**src/rtl/mtrap_pkg.sv**
```systemverilog
// rtl/mtrap_pkg.sv - shared trap sequencer state, PC source and cause encodings
//
// Purpose: the constants the trap sequencer and the mtval/mcause CSR logic agree on.
// Contents: mtrap_state_t (OPERATING, TRAP_TAKEN, TRAP_RETURN, WAIT_IRQ),
//           PC_SRC_* select codes and CAUSE_* mcause[3:0] codes.
package mtrap_pkg;

    typedef enum logic [1:0] {
        OPERATING   = 2'b00,
        TRAP_TAKEN  = 2'b01,
        TRAP_RETURN = 2'b10,
        WAIT_IRQ    = 2'b11
    } mtrap_state_t;

    localparam logic [1:0] PC_SRC_SEQ      = 2'b00;
    localparam logic [1:0] PC_SRC_MTVEC    = 2'b01;
    localparam logic [1:0] PC_SRC_MEPC     = 2'b10;
    localparam logic [1:0] PC_SRC_RESERVED = 2'b11;

    // Exception causes (mcause[31] = 0)
    localparam logic [3:0] CAUSE_INSTR_MISALIGN = 4'd0;
    localparam logic [3:0] CAUSE_ILLEGAL        = 4'd2;
    localparam logic [3:0] CAUSE_BREAKPOINT     = 4'd3;
    localparam logic [3:0] CAUSE_LOAD_MISALIGN  = 4'd4;
    localparam logic [3:0] CAUSE_STORE_MISALIGN = 4'd6;
    localparam logic [3:0] CAUSE_ECALL_M        = 4'd11;

    // Interrupt causes (mcause[31] = 1)
    localparam logic [3:0] CAUSE_MSI = 4'd3;
    localparam logic [3:0] CAUSE_MTI = 4'd7;
    localparam logic [3:0] CAUSE_MEI = 4'd11;

endpackage

```
**src/rtl/mtrap_prio_enc.sv**
```systemverilog
// rtl/mtrap_prio_enc.sv - combinational trap priority encoder
//
// Purpose: picks the single highest-priority trap from the fault and
//          interrupt vectors.
// Ports:
//   instr_misaligned, illegal_instr, ebreak, ecall,
//   load_misaligned, store_misaligned   exception sources
//   mie                                 global interrupt enable
//   meie/mtie/msie, meip/mtip/msip      per-source enable and pending bits
//   take       a trap must be taken
//   is_irq     selected trap is an interrupt
//   cause      mcause[3:0] of the selected trap
//   misaligned selected trap reports a faulting address in mtval
module mtrap_prio_enc
    import mtrap_pkg::*;
(
    input  logic       instr_misaligned,
    input  logic       illegal_instr,
    input  logic       ebreak,
    input  logic       ecall,
    input  logic       load_misaligned,
    input  logic       store_misaligned,
    input  logic       mie,
    input  logic       meie,
    input  logic       mtie,
    input  logic       msie,
    input  logic       meip,
    input  logic       mtip,
    input  logic       msip,
    output logic       take,
    output logic       is_irq,
    output logic [3:0] cause,
    output logic       misaligned
);

    logic mei_q;
    logic msi_q;
    logic mti_q;

    assign mei_q = mie & meie & meip;
    assign msi_q = mie & msie & msip;
    assign mti_q = mie & mtie & mtip;

    // Exceptions are checked before interrupts so a faulting instruction
    // never retires under an interrupt redirect.
    always_comb begin
        take       = 1'b1;
        is_irq     = 1'b0;
        cause      = CAUSE_INSTR_MISALIGN;
        misaligned = 1'b0;
        if (instr_misaligned) begin
            cause      = CAUSE_INSTR_MISALIGN;
            misaligned = 1'b1;
        end else if (illegal_instr) begin
            cause = CAUSE_ILLEGAL;
        end else if (ebreak) begin
            cause = CAUSE_BREAKPOINT;
        end else if (ecall) begin
            cause = CAUSE_ECALL_M;
        end else if (load_misaligned) begin
            cause      = CAUSE_LOAD_MISALIGN;
            misaligned = 1'b1;
        end else if (store_misaligned) begin
            cause      = CAUSE_STORE_MISALIGN;
            misaligned = 1'b1;
        end else if (mei_q) begin
            is_irq = 1'b1;
            cause  = CAUSE_MEI;
        end else if (msi_q) begin
            is_irq = 1'b1;
            cause  = CAUSE_MSI;
        end else if (mti_q) begin
            is_irq = 1'b1;
            cause  = CAUSE_MTI;
        end else begin
            take = 1'b0;
        end
    end

endmodule

```
**src/rtl/machine_trap_ctrl.sv**
```systemverilog
// rtl/machine_trap_ctrl.sv - machine-mode trap sequencer for the RV32 core
//
// Purpose: decides when an exception, interrupt or mret redirects the pipeline
//          and drives the trap CSR strobes, PC source select and flush.
// Optional feature: MTRAP_WFI_EN adds wfi_in / stall_out and the WAIT_IRQ state.
// Ports:
//   clk_in, rst_in                 clock, asynchronous active-high reset
//   *_in fault / mret inputs       trap sources from decode and LSU
//   mie_in, m?ie_in, m?ip_in       interrupt enable and pending bits
//   set_cause_out, set_epc_out     mcause/mtval and mepc load strobes
//   misaligned_exception_out       mtval takes the faulting address
//   i_or_e_out, cause_out          mcause[31] and mcause[3:0]
//   mie_clear_out, mie_set_out     mstatus MIE/MPIE update strobes
//   pc_src_out, flush_out          PC mux select and IF/ID kill
module machine_trap_ctrl
    import mtrap_pkg::*;
#(
    parameter logic [1:0] RESET_PC_SRC = 2'b00
) (
    input  logic       clk_in,
    input  logic       rst_in,
    input  logic       instr_misaligned_in,
    input  logic       illegal_instr_in,
    input  logic       ebreak_in,
    input  logic       load_misaligned_in,
    input  logic       store_misaligned_in,
    input  logic       ecall_in,
    input  logic       mret_in,
    input  logic       mie_in,
    input  logic       meie_in,
    input  logic       mtie_in,
    input  logic       msie_in,
    input  logic       meip_in,
    input  logic       mtip_in,
    input  logic       msip_in,
`ifdef MTRAP_WFI_EN
    input  logic       wfi_in,
    output logic       stall_out,
`endif
    output logic       set_cause_out,
    output logic       set_epc_out,
    output logic       misaligned_exception_out,
    output logic       i_or_e_out,
    output logic [3:0] cause_out,
    output logic       mie_clear_out,
    output logic       mie_set_out,
    output logic [1:0] pc_src_out,
    output logic       flush_out
);

    mtrap_state_t state;
    mtrap_state_t next_state;

    logic       take;
    logic       is_irq;
    logic [3:0] cause;
    logic       misaligned;
    logic       exc_gate;

    logic       nxt_set_cause;
    logic       nxt_mie_clear;
    logic       nxt_mie_set;
    logic [1:0] nxt_pc_src;
    logic       nxt_flush;

`ifdef MTRAP_WFI_EN
    logic wake;
    logic nxt_stall;

    // WFI wakes on any enabled-and-pending source even with MIE clear.
    assign wake     = (meie_in & meip_in) | (msie_in & msip_in) | (mtie_in & mtip_in);
    // While waiting only interrupts can end the wait, so exceptions are masked
    // from the encoder and the latched cause is always the interrupt's.
    assign exc_gate = (state != WAIT_IRQ);
`else
    assign exc_gate = 1'b1;
`endif

    mtrap_prio_enc u_prio_enc (
        .instr_misaligned (instr_misaligned_in & exc_gate),
        .illegal_instr    (illegal_instr_in    & exc_gate),
        .ebreak           (ebreak_in           & exc_gate),
        .ecall            (ecall_in            & exc_gate),
        .load_misaligned  (load_misaligned_in  & exc_gate),
        .store_misaligned (store_misaligned_in & exc_gate),
        .mie              (mie_in),
        .meie             (meie_in),
        .mtie             (mtie_in),
        .msie             (msie_in),
        .meip             (meip_in),
        .mtip             (mtip_in),
        .msip             (msip_in),
        .take             (take),
        .is_irq           (is_irq),
        .cause            (cause),
        .misaligned       (misaligned)
    );

    always_ff @(posedge clk_in or posedge rst_in) begin
        if (rst_in) begin
            state <= OPERATING;
        end else begin
            state <= next_state;
        end
    end

    // Next state plus the output values that state will present; registering
    // these keeps every output glitch-free while matching Moore timing.
    always_comb begin
        next_state    = OPERATING;
        nxt_set_cause = 1'b0;
        nxt_mie_clear = 1'b0;
        nxt_mie_set   = 1'b0;
        nxt_pc_src    = PC_SRC_SEQ;
        nxt_flush     = 1'b0;
`ifdef MTRAP_WFI_EN
        nxt_stall     = 1'b0;
`endif
        case (state)
            OPERATING: begin
                if (take) begin
                    next_state = TRAP_TAKEN;
                end else if (mret_in) begin
                    next_state = TRAP_RETURN;
`ifdef MTRAP_WFI_EN
                end else if (wfi_in) begin
                    next_state = WAIT_IRQ;
`endif
                end else begin
                    next_state = OPERATING;
                end
            end
            TRAP_TAKEN:  next_state = OPERATING;
            TRAP_RETURN: next_state = OPERATING;
`ifdef MTRAP_WFI_EN
            WAIT_IRQ: begin
                if (wake) begin
                    next_state = (take && is_irq) ? TRAP_TAKEN : OPERATING;
                end else begin
                    next_state = WAIT_IRQ;
                end
            end
`endif
            default:     next_state = OPERATING;
        endcase

        case (next_state)
            TRAP_TAKEN: begin
                nxt_set_cause = 1'b1;
                nxt_mie_clear = 1'b1;
                nxt_pc_src    = PC_SRC_MTVEC;
                nxt_flush     = 1'b1;
            end
            TRAP_RETURN: begin
                nxt_mie_set = 1'b1;
                nxt_pc_src  = PC_SRC_MEPC;
                nxt_flush   = 1'b1;
            end
`ifdef MTRAP_WFI_EN
            WAIT_IRQ: nxt_stall = 1'b1;
`endif
            default: ;
        endcase
    end

    always_ff @(posedge clk_in or posedge rst_in) begin
        if (rst_in) begin
            set_cause_out            <= 1'b0;
            set_epc_out              <= 1'b0;
            mie_clear_out            <= 1'b0;
            mie_set_out              <= 1'b0;
            pc_src_out               <= RESET_PC_SRC;
            flush_out                <= 1'b0;
            cause_out                <= 4'd0;
            i_or_e_out               <= 1'b0;
            misaligned_exception_out <= 1'b0;
`ifdef MTRAP_WFI_EN
            stall_out                <= 1'b0;
`endif
        end else begin
            set_cause_out <= nxt_set_cause;
            set_epc_out   <= nxt_set_cause;
            mie_clear_out <= nxt_mie_clear;
            mie_set_out   <= nxt_mie_set;
            pc_src_out    <= nxt_pc_src;
            flush_out     <= nxt_flush;
`ifdef MTRAP_WFI_EN
            stall_out     <= nxt_stall;
`endif
            // Trap info is captured only on trap entry and held until the next one.
            if (next_state == TRAP_TAKEN) begin
                cause_out                <= cause;
                i_or_e_out               <= is_irq;
                misaligned_exception_out <= misaligned;
            end
        end
    end

endmodule

```
**config.mk**
```make
export PLATFORM = ihp-sg13g2
export DESIGN_NAME = machine_trap_ctrl
export DESIGN_NICKNAME = d
export VERILOG_FILES = /design/src/rtl/mtrap_pkg.sv /design/src/rtl/mtrap_prio_enc.sv /design/src/rtl/machine_trap_ctrl.sv
export SDC_FILE = /design/constraint.sdc
export NUM_CORES = 1
export LEC_CHECK = 0
export BUFFER_PORTS_ARGS = -buffer_cell sg13g2_buf_2
export CAP_MARGIN = 20
export CORE_AREA = 24 24 87 90
export DETAILED_ROUTE_END_ITERATION = 7
export DIE_AREA = 0 0 111 114
export PLACE_DENSITY_LB_ADDON = 0.12
export SYNTH_ARGS = -nofsm -noshare
export SYNTH_HDL_FRONTEND = slang
export SYNTH_HIERARCHICAL = 1
export SYNTH_SLANG_ARGS = --single-unit
```
**constraint.sdc**
```tcl
create_clock -name clk_in -period 1.2 [get_ports clk_in]
set_input_delay 0.12 -clock clk_in [delete_from_list [all_inputs] [get_ports clk_in]]
set_output_delay 0.12 -clock clk_in [all_outputs]
set_load 0.005 [all_outputs]
```
# Word-level counts from Yosys, hierarchy flattened
# Index checks and enable logic that the tools add are counted.
# classes
n_bitwise	6
muxes	37
n_div	0
eq_ne	2
n_lt_le_gt_ge	0
shifts	0
n_reduce_logical	2
multipliers	0
add_sub_neg	0
# ops
operator	n
$mux 4	8
$mux 1	24
$and 1x1->1	6
$mux 2	3
$pmux 2 s2	1
$mux 3	1
$eq 2x1->1 const B	1
$eq 2x2->1 const B	1
$logic_not 2->1	1
$reduce_or 2->1	1
# word_totals
latchBits	0
output_inout_bits	13
romBits	0
mem_count	0
word_cells	55
mem_bits_rw	0
inputBits	16
ff_bits	13

# Depth between registers and ports, before layout
# Gate-level depths: netlist of the first run.
# logic_depth
ltp_word	16
depth_mapped	5
ltp_nobuf	5

# By module
# Netlist of the first run, hierarchy kept.
# by_module_without_submodules
mod	n_inst	area_each_um2	cells_per_inst	seq_area_each_um2
machine_trap_ctrl	1	644.1	27	440.9
mtrap_prio_enc	1	237.6	25	0.0

# Worst setup path after synthesis of the first run
# Ideal clock, no wire load.
# synth_path
path_kind	input to register
from	input load_misaligned_in
to	register cause_out[1]
t_arrival_ps	784
setup_time_ps	122
cell_stages	4
path_slack_ps	294
path_buffers	0
path_cell_list	or2_1 -> or4_2 -> nand2_2 -> mux2_1
# synth_between
elab_chain_len	8
elab_cells_between_ends	13
classes_between	eq/ne (1); mux (12)
# synth_rtl
item	line_no	rtl
from (decl)	machine_trap_ctrl.sv:25	input logic load_misaligned_in,
$mux 1	mtrap_prio_enc.sv:60	end else if (load_misaligned) begin
$mux 1	mtrap_prio_enc.sv:58	end else if (ecall) begin
$mux 1	mtrap_prio_enc.sv:56	end else if (ebreak) begin
$mux 1	mtrap_prio_enc.sv:54	end else if (illegal_instr) begin
$mux 1	mtrap_prio_enc.sv:51	if (instr_misaligned) begin
via take	machine_trap_ctrl.sv:54	logic take;
$mux 2	machine_trap_ctrl.sv:121	if (take) begin
$mux 2	machine_trap_ctrl.sv:119	case (state)
$eq 2x1->1	machine_trap_ctrl.sv:191	if (next_state == TRAP_TAKEN) begin
to (signal assigned)	machine_trap_ctrl.sv:192	cause_out <= cause;
to (decl)	machine_trap_ctrl.sv:44	output logic [3:0] cause_out,
# The timed path passes the listed nets, and every way through them passes these cells.
# A chain may end at the register's enable or synchronous reset.

# Worst setup path after layout of the first run
# layout_path
from	input mtip_in
to	register cause_out[0]
# layout_between
elab_chain_len	13
elab_cells_between_ends	22
classes_between	eq/ne (1); mux (20); bitwise (1)
# layout_rtl
item	line_no	rtl
from (decl)	machine_trap_ctrl.sv:34	input logic mtip_in,
$and 1x1->1	mtrap_prio_enc.sv:42	assign mti_q = mie & mtie & mtip;
$mux 1	mtrap_prio_enc.sv:72	end else if (mti_q) begin
$mux 1	mtrap_prio_enc.sv:69	end else if (msi_q) begin
$mux 1	mtrap_prio_enc.sv:66	end else if (mei_q) begin
$mux 1	mtrap_prio_enc.sv:63	end else if (store_misaligned) begin
$mux 1	mtrap_prio_enc.sv:60	
$mux 1	mtrap_prio_enc.sv:58	
$mux 1	mtrap_prio_enc.sv:56	
$mux 1	mtrap_prio_enc.sv:54	
$mux 1	mtrap_prio_enc.sv:51	
via take	machine_trap_ctrl.sv:54	
$mux 2	machine_trap_ctrl.sv:121	
$mux 2	machine_trap_ctrl.sv:119	
$eq 2x1->1	machine_trap_ctrl.sv:191	
# The timed path passes the listed nets, and every way through them passes these cells.

==> flow_summary.toml, run 1 <==
[finish]
nets = 99
area_delta_synth_final_pct = 30.9
stdcell_area_sq_um = 1150
most-common-layout-cells = "buf_2, dfrbpq_1, inv_1, mux2_1"
layout_commonest_cell = "buf_2"
diodes = 0
drive_above_1_share_pct = 42.7

[route]
drt-total-wl_um = 2090
avgRoutedWirePerCell_um = 25.5
routed-wl-metal3_um = 869
routed_via_density = 5.22
drt-initial-drc-count = 18
wl_metal4_um = 0
drtPass1Iterations = 2
route.vias.total = 428
wl_metal2_um = 1220
antenna_left = 0
drcViolationCount = 0

[critical_path]
endpoint_kind = "flip-flop"
cp_max_fo = 7
arrival_ns = 0.94
slowest_delay_ns = 0.25
cp.required_ns = 1.24
critical_path_buf_inv_count = 1
cpMaxStageDelayCell = "or4_2"
crit_path_cell_trace = "buf_2 > a22oi_1 > o21ai_1 > or4_2 > nand2_2 > mux2_1"
start_kind = "input pin"
critPathTopFamily = "simple AND/OR/NAND/NOR gates"
crit_type = "in2reg"

[outcome]
status = "complete, no violations"

[sta]
max_freq_mhz = 1110
setup_ws_ns = 0.298
rsz0062_at_grt = "false"
hold_violations = 0
fin_crit_sh_pct = 75.2
drv_fanout = 0
worst_pin_slew_ns = 0.219
slew_viol_final = 0
setup_viol = 0
finClkSkew_ns = 0.00927
slew_headroom_pct = 91.3
finalSetupTns_ns = 0
post-route-min-period_ns = 0.902

[clock_tree]
clkTransAtPathRegs_ns = 0.06
cts-resized-gates = 0
cts_setup_buffers = 0
cts_root_buffer = "buf_2"
clock-sinks = 9
h-tree-depth = 1
cts_buffers = 3
cts_tree = "built"
clk_latency_ns = 0.16
cts_buffer_depth = 2
cts_hold_buf = 0

[grt]
antenna_found_initial = 0
grt_pass1_wl_um = 3240
grtUsageTotal_pct = 2.51
grt_pass1_vias = 484
grt_max_degree = 8
overflow = 0

[logic_synthesis]
syn_area_sq_um = 882
syn_nets = 68
ys_seq_area_share_pct = 50.0
ys_ff_latch = 9
syn-mean-instance-area_sq_um = 17.0
synth_cells = 52
yosysWarnings = 4
synthDistinctLibCells = 19

[placed_design]
place_hpwl_um = 1820
preCtsSetupSlack_ns = 0.129
place_area_sq_um = 1120
port_buffers = 28
gp_congestion = 0.481

[floorplanning]
die_w_um = 111
dieHeight_um = 114
core_sq_um = 3800
tapCellCount = 0
ios = 29
rows = 16
start_util_pct = 23.2
dieArea_sq_um = 12700

[run]
drv_cap = 0

[pwr]
leakage_nw = 169
powerDensity_nw_per_um2 = 599
finalPower_mw = 0.691
ir_drop_v = 0.00355

[min_path]
holdCritPathClass = "in2reg"
==> flip-flops by register name, indices dropped and copies added (netlist names) <==
signal,flops
i_or_e_out,1
misaligned_exception_out,1
flush_out,1
pc_src_out,1
mie_set_out,1
cause_out,4
==> synth_stat cells (all sizes together) <==
cell type / number / area (sq um)
nand2: 1 / 10.9
mux2: 6 / 109
nor2b: 1 / 9.07
a21oi: 4 / 36.3
or2: 2 / 18.1
inv: 6 / 32.7
o21ai: 2 / 18.1
a21o: 1 / 12.7
nor2: 5 / 39.9
nand2b: 2 / 18.1
a22oi: 1 / 10.8
dfrbpq: 9 / 441
buf: 4 / 29.0
or4: 1 / 16.3
nor3: 2 / 18.1
nand3: 2 / 18.1
nor4: 3 / 43.5
==> where the power goes <==
group | switching [mW] | internal [mW] | total [mW]
Combinational | 0.0518 | 0.0733 | 0.125
Clock | 0.0627 | 0.0521 | 0.115
Sequential | 0.0112 | 0.440 | 0.451
Total | 0.126 | 0.565 | 0.691
==> path summary, 6_finish.rpt <==
path                       slack [ns]  cells past startpoint           end     startpoint
setup reg to reg                 0.45                      3  cause_out[0]  pc_src_out[0]
hold / removal                   0.11                      3   mie_set_out        mret_in
max in group asynchronous        0.73                      3  cause_out[2]         rst_in
min in group asynchronous        0.22                      2    i_or_e_out         rst_in
setup / recovery                 0.30                      6  cause_out[0]        mtip_in
hold reg to reg                  0.31                      1   mie_set_out    mie_set_out
==> kinds of logic (layout without fill, tap and decap cells) <==
family	count (synthesis)	count (layout)	share of synthesized area [%]
flops	9	9	50.0
buf+inv	10	40	7.00
simple gates	19	19	21.8
compound gates	8	8	8.84
mux	6	6	12.3
==> worst reg2reg max path: stages (launching register included) <==
cell and delay (ns):
dfrbpq_1 0.23, nor2_2 0.09, nand2_2 0.15, mux2_1 0.16
==> metrics by stage <==
| step | std cells | hold slack (ns) | util, % |
|---|---|---|---|
| after floorplan | 52 | 0.204 | - |
| after global placement | 78 | 0.280 | 29.5 |
| after detailed placement | 78 | 0.278 | 29.5 |
| after CTS | 82 | 0.103 | 30.3 |
| after global routing | 82 | 0.100 | 30.3 |
| final | 82 | 0.109 | 30.3 |
==> cell type report <==
| class | instances | area [sq um] |
|---|---|---|
| fillers | 267 | 2650 |
| flip-flops and latches | 9 | 441 |
| multi-input cells | 33 | 379 |
| repair buffers | 30 | 269 |
| inverters | 6 | 32.7 |
| clock buffers | 3 | 27.2 |
| clock inverters | 1 | 5.44 |
==> per-layer routing <==
metal	share of wire, %	global-route usage [%]	up-vias
Metal4	0	0	0
Metal2	58	6.25	186
Metal3	42	4.06	0
Metal1	-	-	242
Metal5	0	0	-
(Power assumes the default switching activity.)
==> inputs of run 2 (changes only) <==
==> constraint.sdc (replaced) <==
create_clock -name clk_in -period 0.9 [get_ports clk_in]
set_input_delay 0.09 -clock clk_in [delete_from_list [all_inputs] [get_ports clk_in]]
set_output_delay 0.09 -clock clk_in [all_outputs]
set_load 0.005 [all_outputs]
==> run 2 against run 1 <==
  * Worst setup slack lost 0.21 ns
  * First-iteration DRC count grew 5.6%
  * Non-clock buffer count grew 17
  * Sequential power grew 34%
  * Critical path depth is the same
  * Clock skew shrank 0.0041 ns
  * Count of clock-buffer cells in the layout is the same
  * Clock power grew 31%
  * Register-to-register slack lost 0.30 ns
  * Combinational power grew 47%
  * Largest cell class unchanged
  * Largest power group unchanged
  * Highest routed layer unchanged
==> flow_summary.toml, run 2 (synthesis gave the netlist of run 1 again) <==
[outcome]
status = "complete, no violations"

[floorplanning]
ios = 29
dieArea_sq_um = 12700
dieHeight_um = 114
start_util_pct = 23.2
die_w_um = 111
rows = 16
core_sq_um = 3800
tapCellCount = 0

[pwr]
p_sw_share_pct = 18.3
pwr-share-clk_pct = 16.1
powerDensity_nw_per_um2 = 733
ir_drop_v = 0.00187
seq_power_share_pct = 64.3
finalPower_mw = 0.938
leakage_nw = 160
p_sw_mw = 0.172
combPwrFrac_pct = 19.7
power.internal_mw = 0.766

[sta]
post-route-min-period_ns = 0.814
max_freq_mhz = 1230
hold_violations = 0
slew_headroom_pct = 94.0
rsz0062_at_grt = "false"
hold_ws_ns = 0.0825
fin_crit_sh_pct = 90.5
worst_pin_slew_ns = 0.150
slew_viol_final = 0
setup_viol = 0
setup_ws_ns = 0.0856
finClkSkew_ns = 0.00519
drv_fanout = 0

[finish]
largest_reg_flops = 4
instances_no_fill = 99
area_delta_synth_final_pct = 45.1
drive_above_1_share_pct = 36.4
layout_commonest_cell = "buf_2"
nets = 116
top_register = "cause_out"
most-common-layout-cells = "buf_2, buf_1, dfrbpq_1, inv_1, mux2_1"
stdcell_area_sq_um = 1280
diodes = 0

[critical_path]
endpoint_kind = "flip-flop"
crit_type = "in2reg"
cp.required_ns = 0.94
rr_worst_depth = 3
r2r_end = "cause_out[1]"
arrival_ns = 0.86
cp_max_fo = 7
start_kind = "input pin"
r2r-start = "pc_src_out[0]"
rrSetupSlack_ns = 0.15

[placed_design]
placed_cells = 95
gp_congestion = 0.480
place_hpwl_um = 1970
port_buffers = 28
preCtsSetupSlack_ns = -0.0755
place_area_sq_um = 1250

[route]
drt-total-wl_um = 2250
drtPass1Iterations = 2
routed_via_density = 4.75
wl_metal2_um = 1320
routed-wl-metal3_um = 931
antenna_left = 0
drcViolationCount = 0
avgRoutedWirePerCell_um = 22.7
drt-initial-drc-count = 19
route.vias.total = 470
wl_metal4_um = 0

[clock_tree]
h-tree-depth = 1
cts_buffer_depth = 2
clk_latency_ns = 0.15
cts_tree = "built"
cts_setup_buffers = 0
cts-resized-gates = 0
cts_root_buffer = "buf_2"
cts_hold_buf = 0
clock-sinks = 9
clkTransAtPathRegs_ns = 0.06
cts_buffers = 3

[grt]
antenna_found_initial = 0
overflow = 0
grt_pass1_wl_um = 3530
grtUsageTotal_pct = 2.65
grt_pass1_vias = 548
grt_max_degree = 9

[min_path]
holdCritPathClass = "in2reg"
worstHoldEndpoint = "mie_set_out"
hold_depth = 3
hp-start = "mret_in"

[run]
drv_cap = 0
==> run 2: cell types whose count changed in the layout (fill, tap and decap cells not counted) <==
cell / before / now
buf_1: 2 / 18
buf_2: 31 / 32
==> run 2: critical path, stage by stage <==
cell and delay, ns:
buf_2 0.06, nor2_1 0.09, nand2b_1 0.09, or4_2 0.24
nand2_2 0.10, mux2_1 0.18
==> run 2: power by group through the flow <==
stage	logic, mW	clock network, mW	registers [mW]
2_1_floorplan	0.0874	0	0.609
5_1_grt	0.207	0.176	0.607
3_3_place_gp	0.191	0	0.610
4_1_cts	0.191	0.160	0.603
3_5_place_dp	0.190	0	0.611
6_report	0.184	0.151	0.603
==> run 2: metal layers <==
layer | vias to the layer above | part of all wire (%) | track usage (%)
Metal3 | 0 | 41 | 4.18
Metal4 | 0 | 0 | 0
Metal2 | 195 | 59 | 6.79
Metal1 | 275 | - | -
Metal5 | - | 0 | 0
==> run 2: cell type report <==
type                       count  area, sq um
timing repair buffer          47          394
clock inverter                 1         5.44
fill                         270         2520
multi-input combinational     33          379
clock buffer                   3         27.2
inverter                       6         32.7
sequential                     9          441
==> run 2: how the worst max path moves through the flow <==
stage	start	endpoint	slack, ns
finish	ecall_in	cause_out[1]	0.09
global route	ecall_in	cause_out[2]	0.05
CTS	ecall_in	cause_out[1]	0.10
detailed placement	ecall_in	cause_out[1]	-0.08
global placement	ecall_in	misaligned_exception_out	-0.07
floorplan	load_misaligned_in	cause_out[1]	0.02
==> run 2: through the flow <==
step | utilization, % | setup TNS [ns]
global route | 33.6 | 0
detailed placement | 32.8 | -0.424
floorplan | - | 0
global placement | 32.8 | -0.404
finish | 33.6 | 0
CTS | 33.6 | 0
==> inputs of run 3 (changes only) <==
--- a/config.mk
+++ b/config.mk
@@ -10,7 +10,7 @@
 export CORE_AREA = 24 24 87 90
 export DETAILED_ROUTE_END_ITERATION = 7
 export DIE_AREA = 0 0 111 114
-export PLACE_DENSITY_LB_ADDON = 0.12
+export PLACE_DENSITY = 0.45
 export SYNTH_ARGS = -nofsm -noshare
 export SYNTH_HDL_FRONTEND = slang
 export SYNTH_HIERARCHICAL = 1
==> run 3 against run 2 <==
  * Critical endpoint is now cause_out[0]
  * Design area shrank 1.3%
  * Fmax grew 2.5%
  * Largest power group unchanged
  * Largest cell class unchanged
  * Non-clock buffer count shrank 2
  * Global-route usage shrank 0.12 points
  * Highest routed layer is now Metal4
  * Sequential power shrank 0.7%
  * Worst setup slack gained 0.020 ns
  * Via count is the same
  * Die area is the same
==> flow_summary.toml, run 3 (synthesis gave the netlist of run 1 again) <==
[outcome]
status = "complete, no violations"

[sta]
hold_violations = 0
slew_viol_final = 0
post-route-min-period_ns = 0.795
max_freq_mhz = 1260
slew_headroom_pct = 92.4
setup_viol = 0
finClkSkew_ns = 0.00304
worst_pin_slew_ns = 0.191
fin_crit_sh_pct = 88.3
hold_ws_ns = 0.0861
setup_ws_ns = 0.105
rsz0062_at_grt = "false"
drv_fanout = 0
finalSetupTns_ns = 0

[grt]
grtUsageTotal_pct = 2.54
grtUsagemetal3_pct = 4.35
grt_pass1_vias = 497
overflow = 0
metal2_usage_pct = 6.02
grt_pass1_wl_um = 3280
antenna_found_initial = 0
grt_use_metal4_pct = 0
top_usage_layer = "Metal2"
grt_max_degree = 8

[min_path]
holdCritPathClass = "in2reg"

[finish]
drive_above_1_share_pct = 36.1
top_register = "cause_out"
final_util_pct = 33.2
layout_commonest_cell = "buf_2"
fillers = 268
area_delta_synth_final_pct = 43.2
most-common-layout-cells = "buf_2, buf_1, dfrbpq_1, inv_1, mux2_1"
diodes = 0
nets = 114
largest_reg_flops = 4

[clock_tree]
cts_root_buffer = "buf_2"
cts_hold_buf = 0
cts-resized-gates = 0
cts_buffers = 3
cts_setup_buffers = 0
clock-sinks = 9
clk_latency_ns = 0.16
cts_tree = "built"
h-tree-depth = 1
clkTransAtPathRegs_ns = 0.05
cts_buffer_depth = 2

[floorplanning]
start_util_pct = 23.2
dieArea_sq_um = 12700
die_w_um = 111
tapCellCount = 0
ios = 29
dieHeight_um = 114
rows = 16
core_sq_um = 3800

[pwr]
finalPower_mw = 0.940
ir_drop_v = 0.00373
leakage_nw = 162
powerDensity_nw_per_um2 = 744

[critical_path]
endpoint_kind = "flip-flop"
cp_max_fo = 7
crit_type = "in2reg"
start_kind = "input pin"
cp.required_ns = 0.95
arrival_ns = 0.84

[route]
routed_via_density = 4.85
route.vias.total = 470
antenna_left = 0
drcViolationCount = 0
drtPass1Iterations = 2
drt-total-wl_um = 2220
drt-initial-drc-count = 21
avgRoutedWirePerCell_um = 22.9

[run]
drv_cap = 0

[placed_design]
place_hpwl_um = 1940
port_buffers = 28
preCtsSetupSlack_ns = -0.0781
gp_congestion = 0.532
-- run 3: changes by cell type in the layout (fill, tap and decap cells not counted) --
cell,before,now
buf_2,32,31
buf_1,18,17
-- run 3: worst max-delay path: stages --
cell	delay, ns
buf_2	0.06
nor2_1	0.08
nand2b_1	0.09
or4_2	0.25
nand2_2	0.10
mux2_1	0.17
-- run 3: area by class of cell --
cell class                      count  area, sq um  share of cell area (%)
Multi-Input combinational cell     33          379                    30.0
Clock buffer                        3         27.2                    2.16
Clock inverter                      1         5.44                   0.431
Timing Repair Buffer               45          377                    29.9
Inverter                            6         32.7                    2.59
Sequential cell                     9          441                    34.9
-- run 3: final timing paths --
kind	depth (start not counted)	endpoint	slack [ns]	start
max in group asynchronous	3	cause_out[1]	0.48	rst_in
setup / recovery	6	cause_out[0]	0.11	ecall_in
hold / removal	3	mie_set_out	0.09	mret_in
setup reg to reg	3	cause_out[0]	0.19	mie_set_out
hold reg to reg	1	mie_set_out	0.31	mie_set_out
min in group asynchronous	2	pc_src_out[0]	0.28	rst_in
-- run 3: metal layers --
metal | wire, um | up-vias
Metal1 | - | 272
Metal3 | 1080 | 7
Metal4 | 13 | 0
Metal5 | 0 | -
Metal2 | 1130 | 191
-- run 3: where the power goes --
group / switching (mW) / internal (mW)
Sequential: 0.0121 / 0.587
Clock: 0.0833 / 0.0694
Combinational: 0.0781 / 0.110
-- run 3: through the flow --
stage | instances | instance area (sq um)
finish | 97 | 1260
global placement | 93 | 1230
CTS | 97 | 1260
global route | 97 | 1260
detailed placement | 93 | 1230
floorplan | 52 | 882
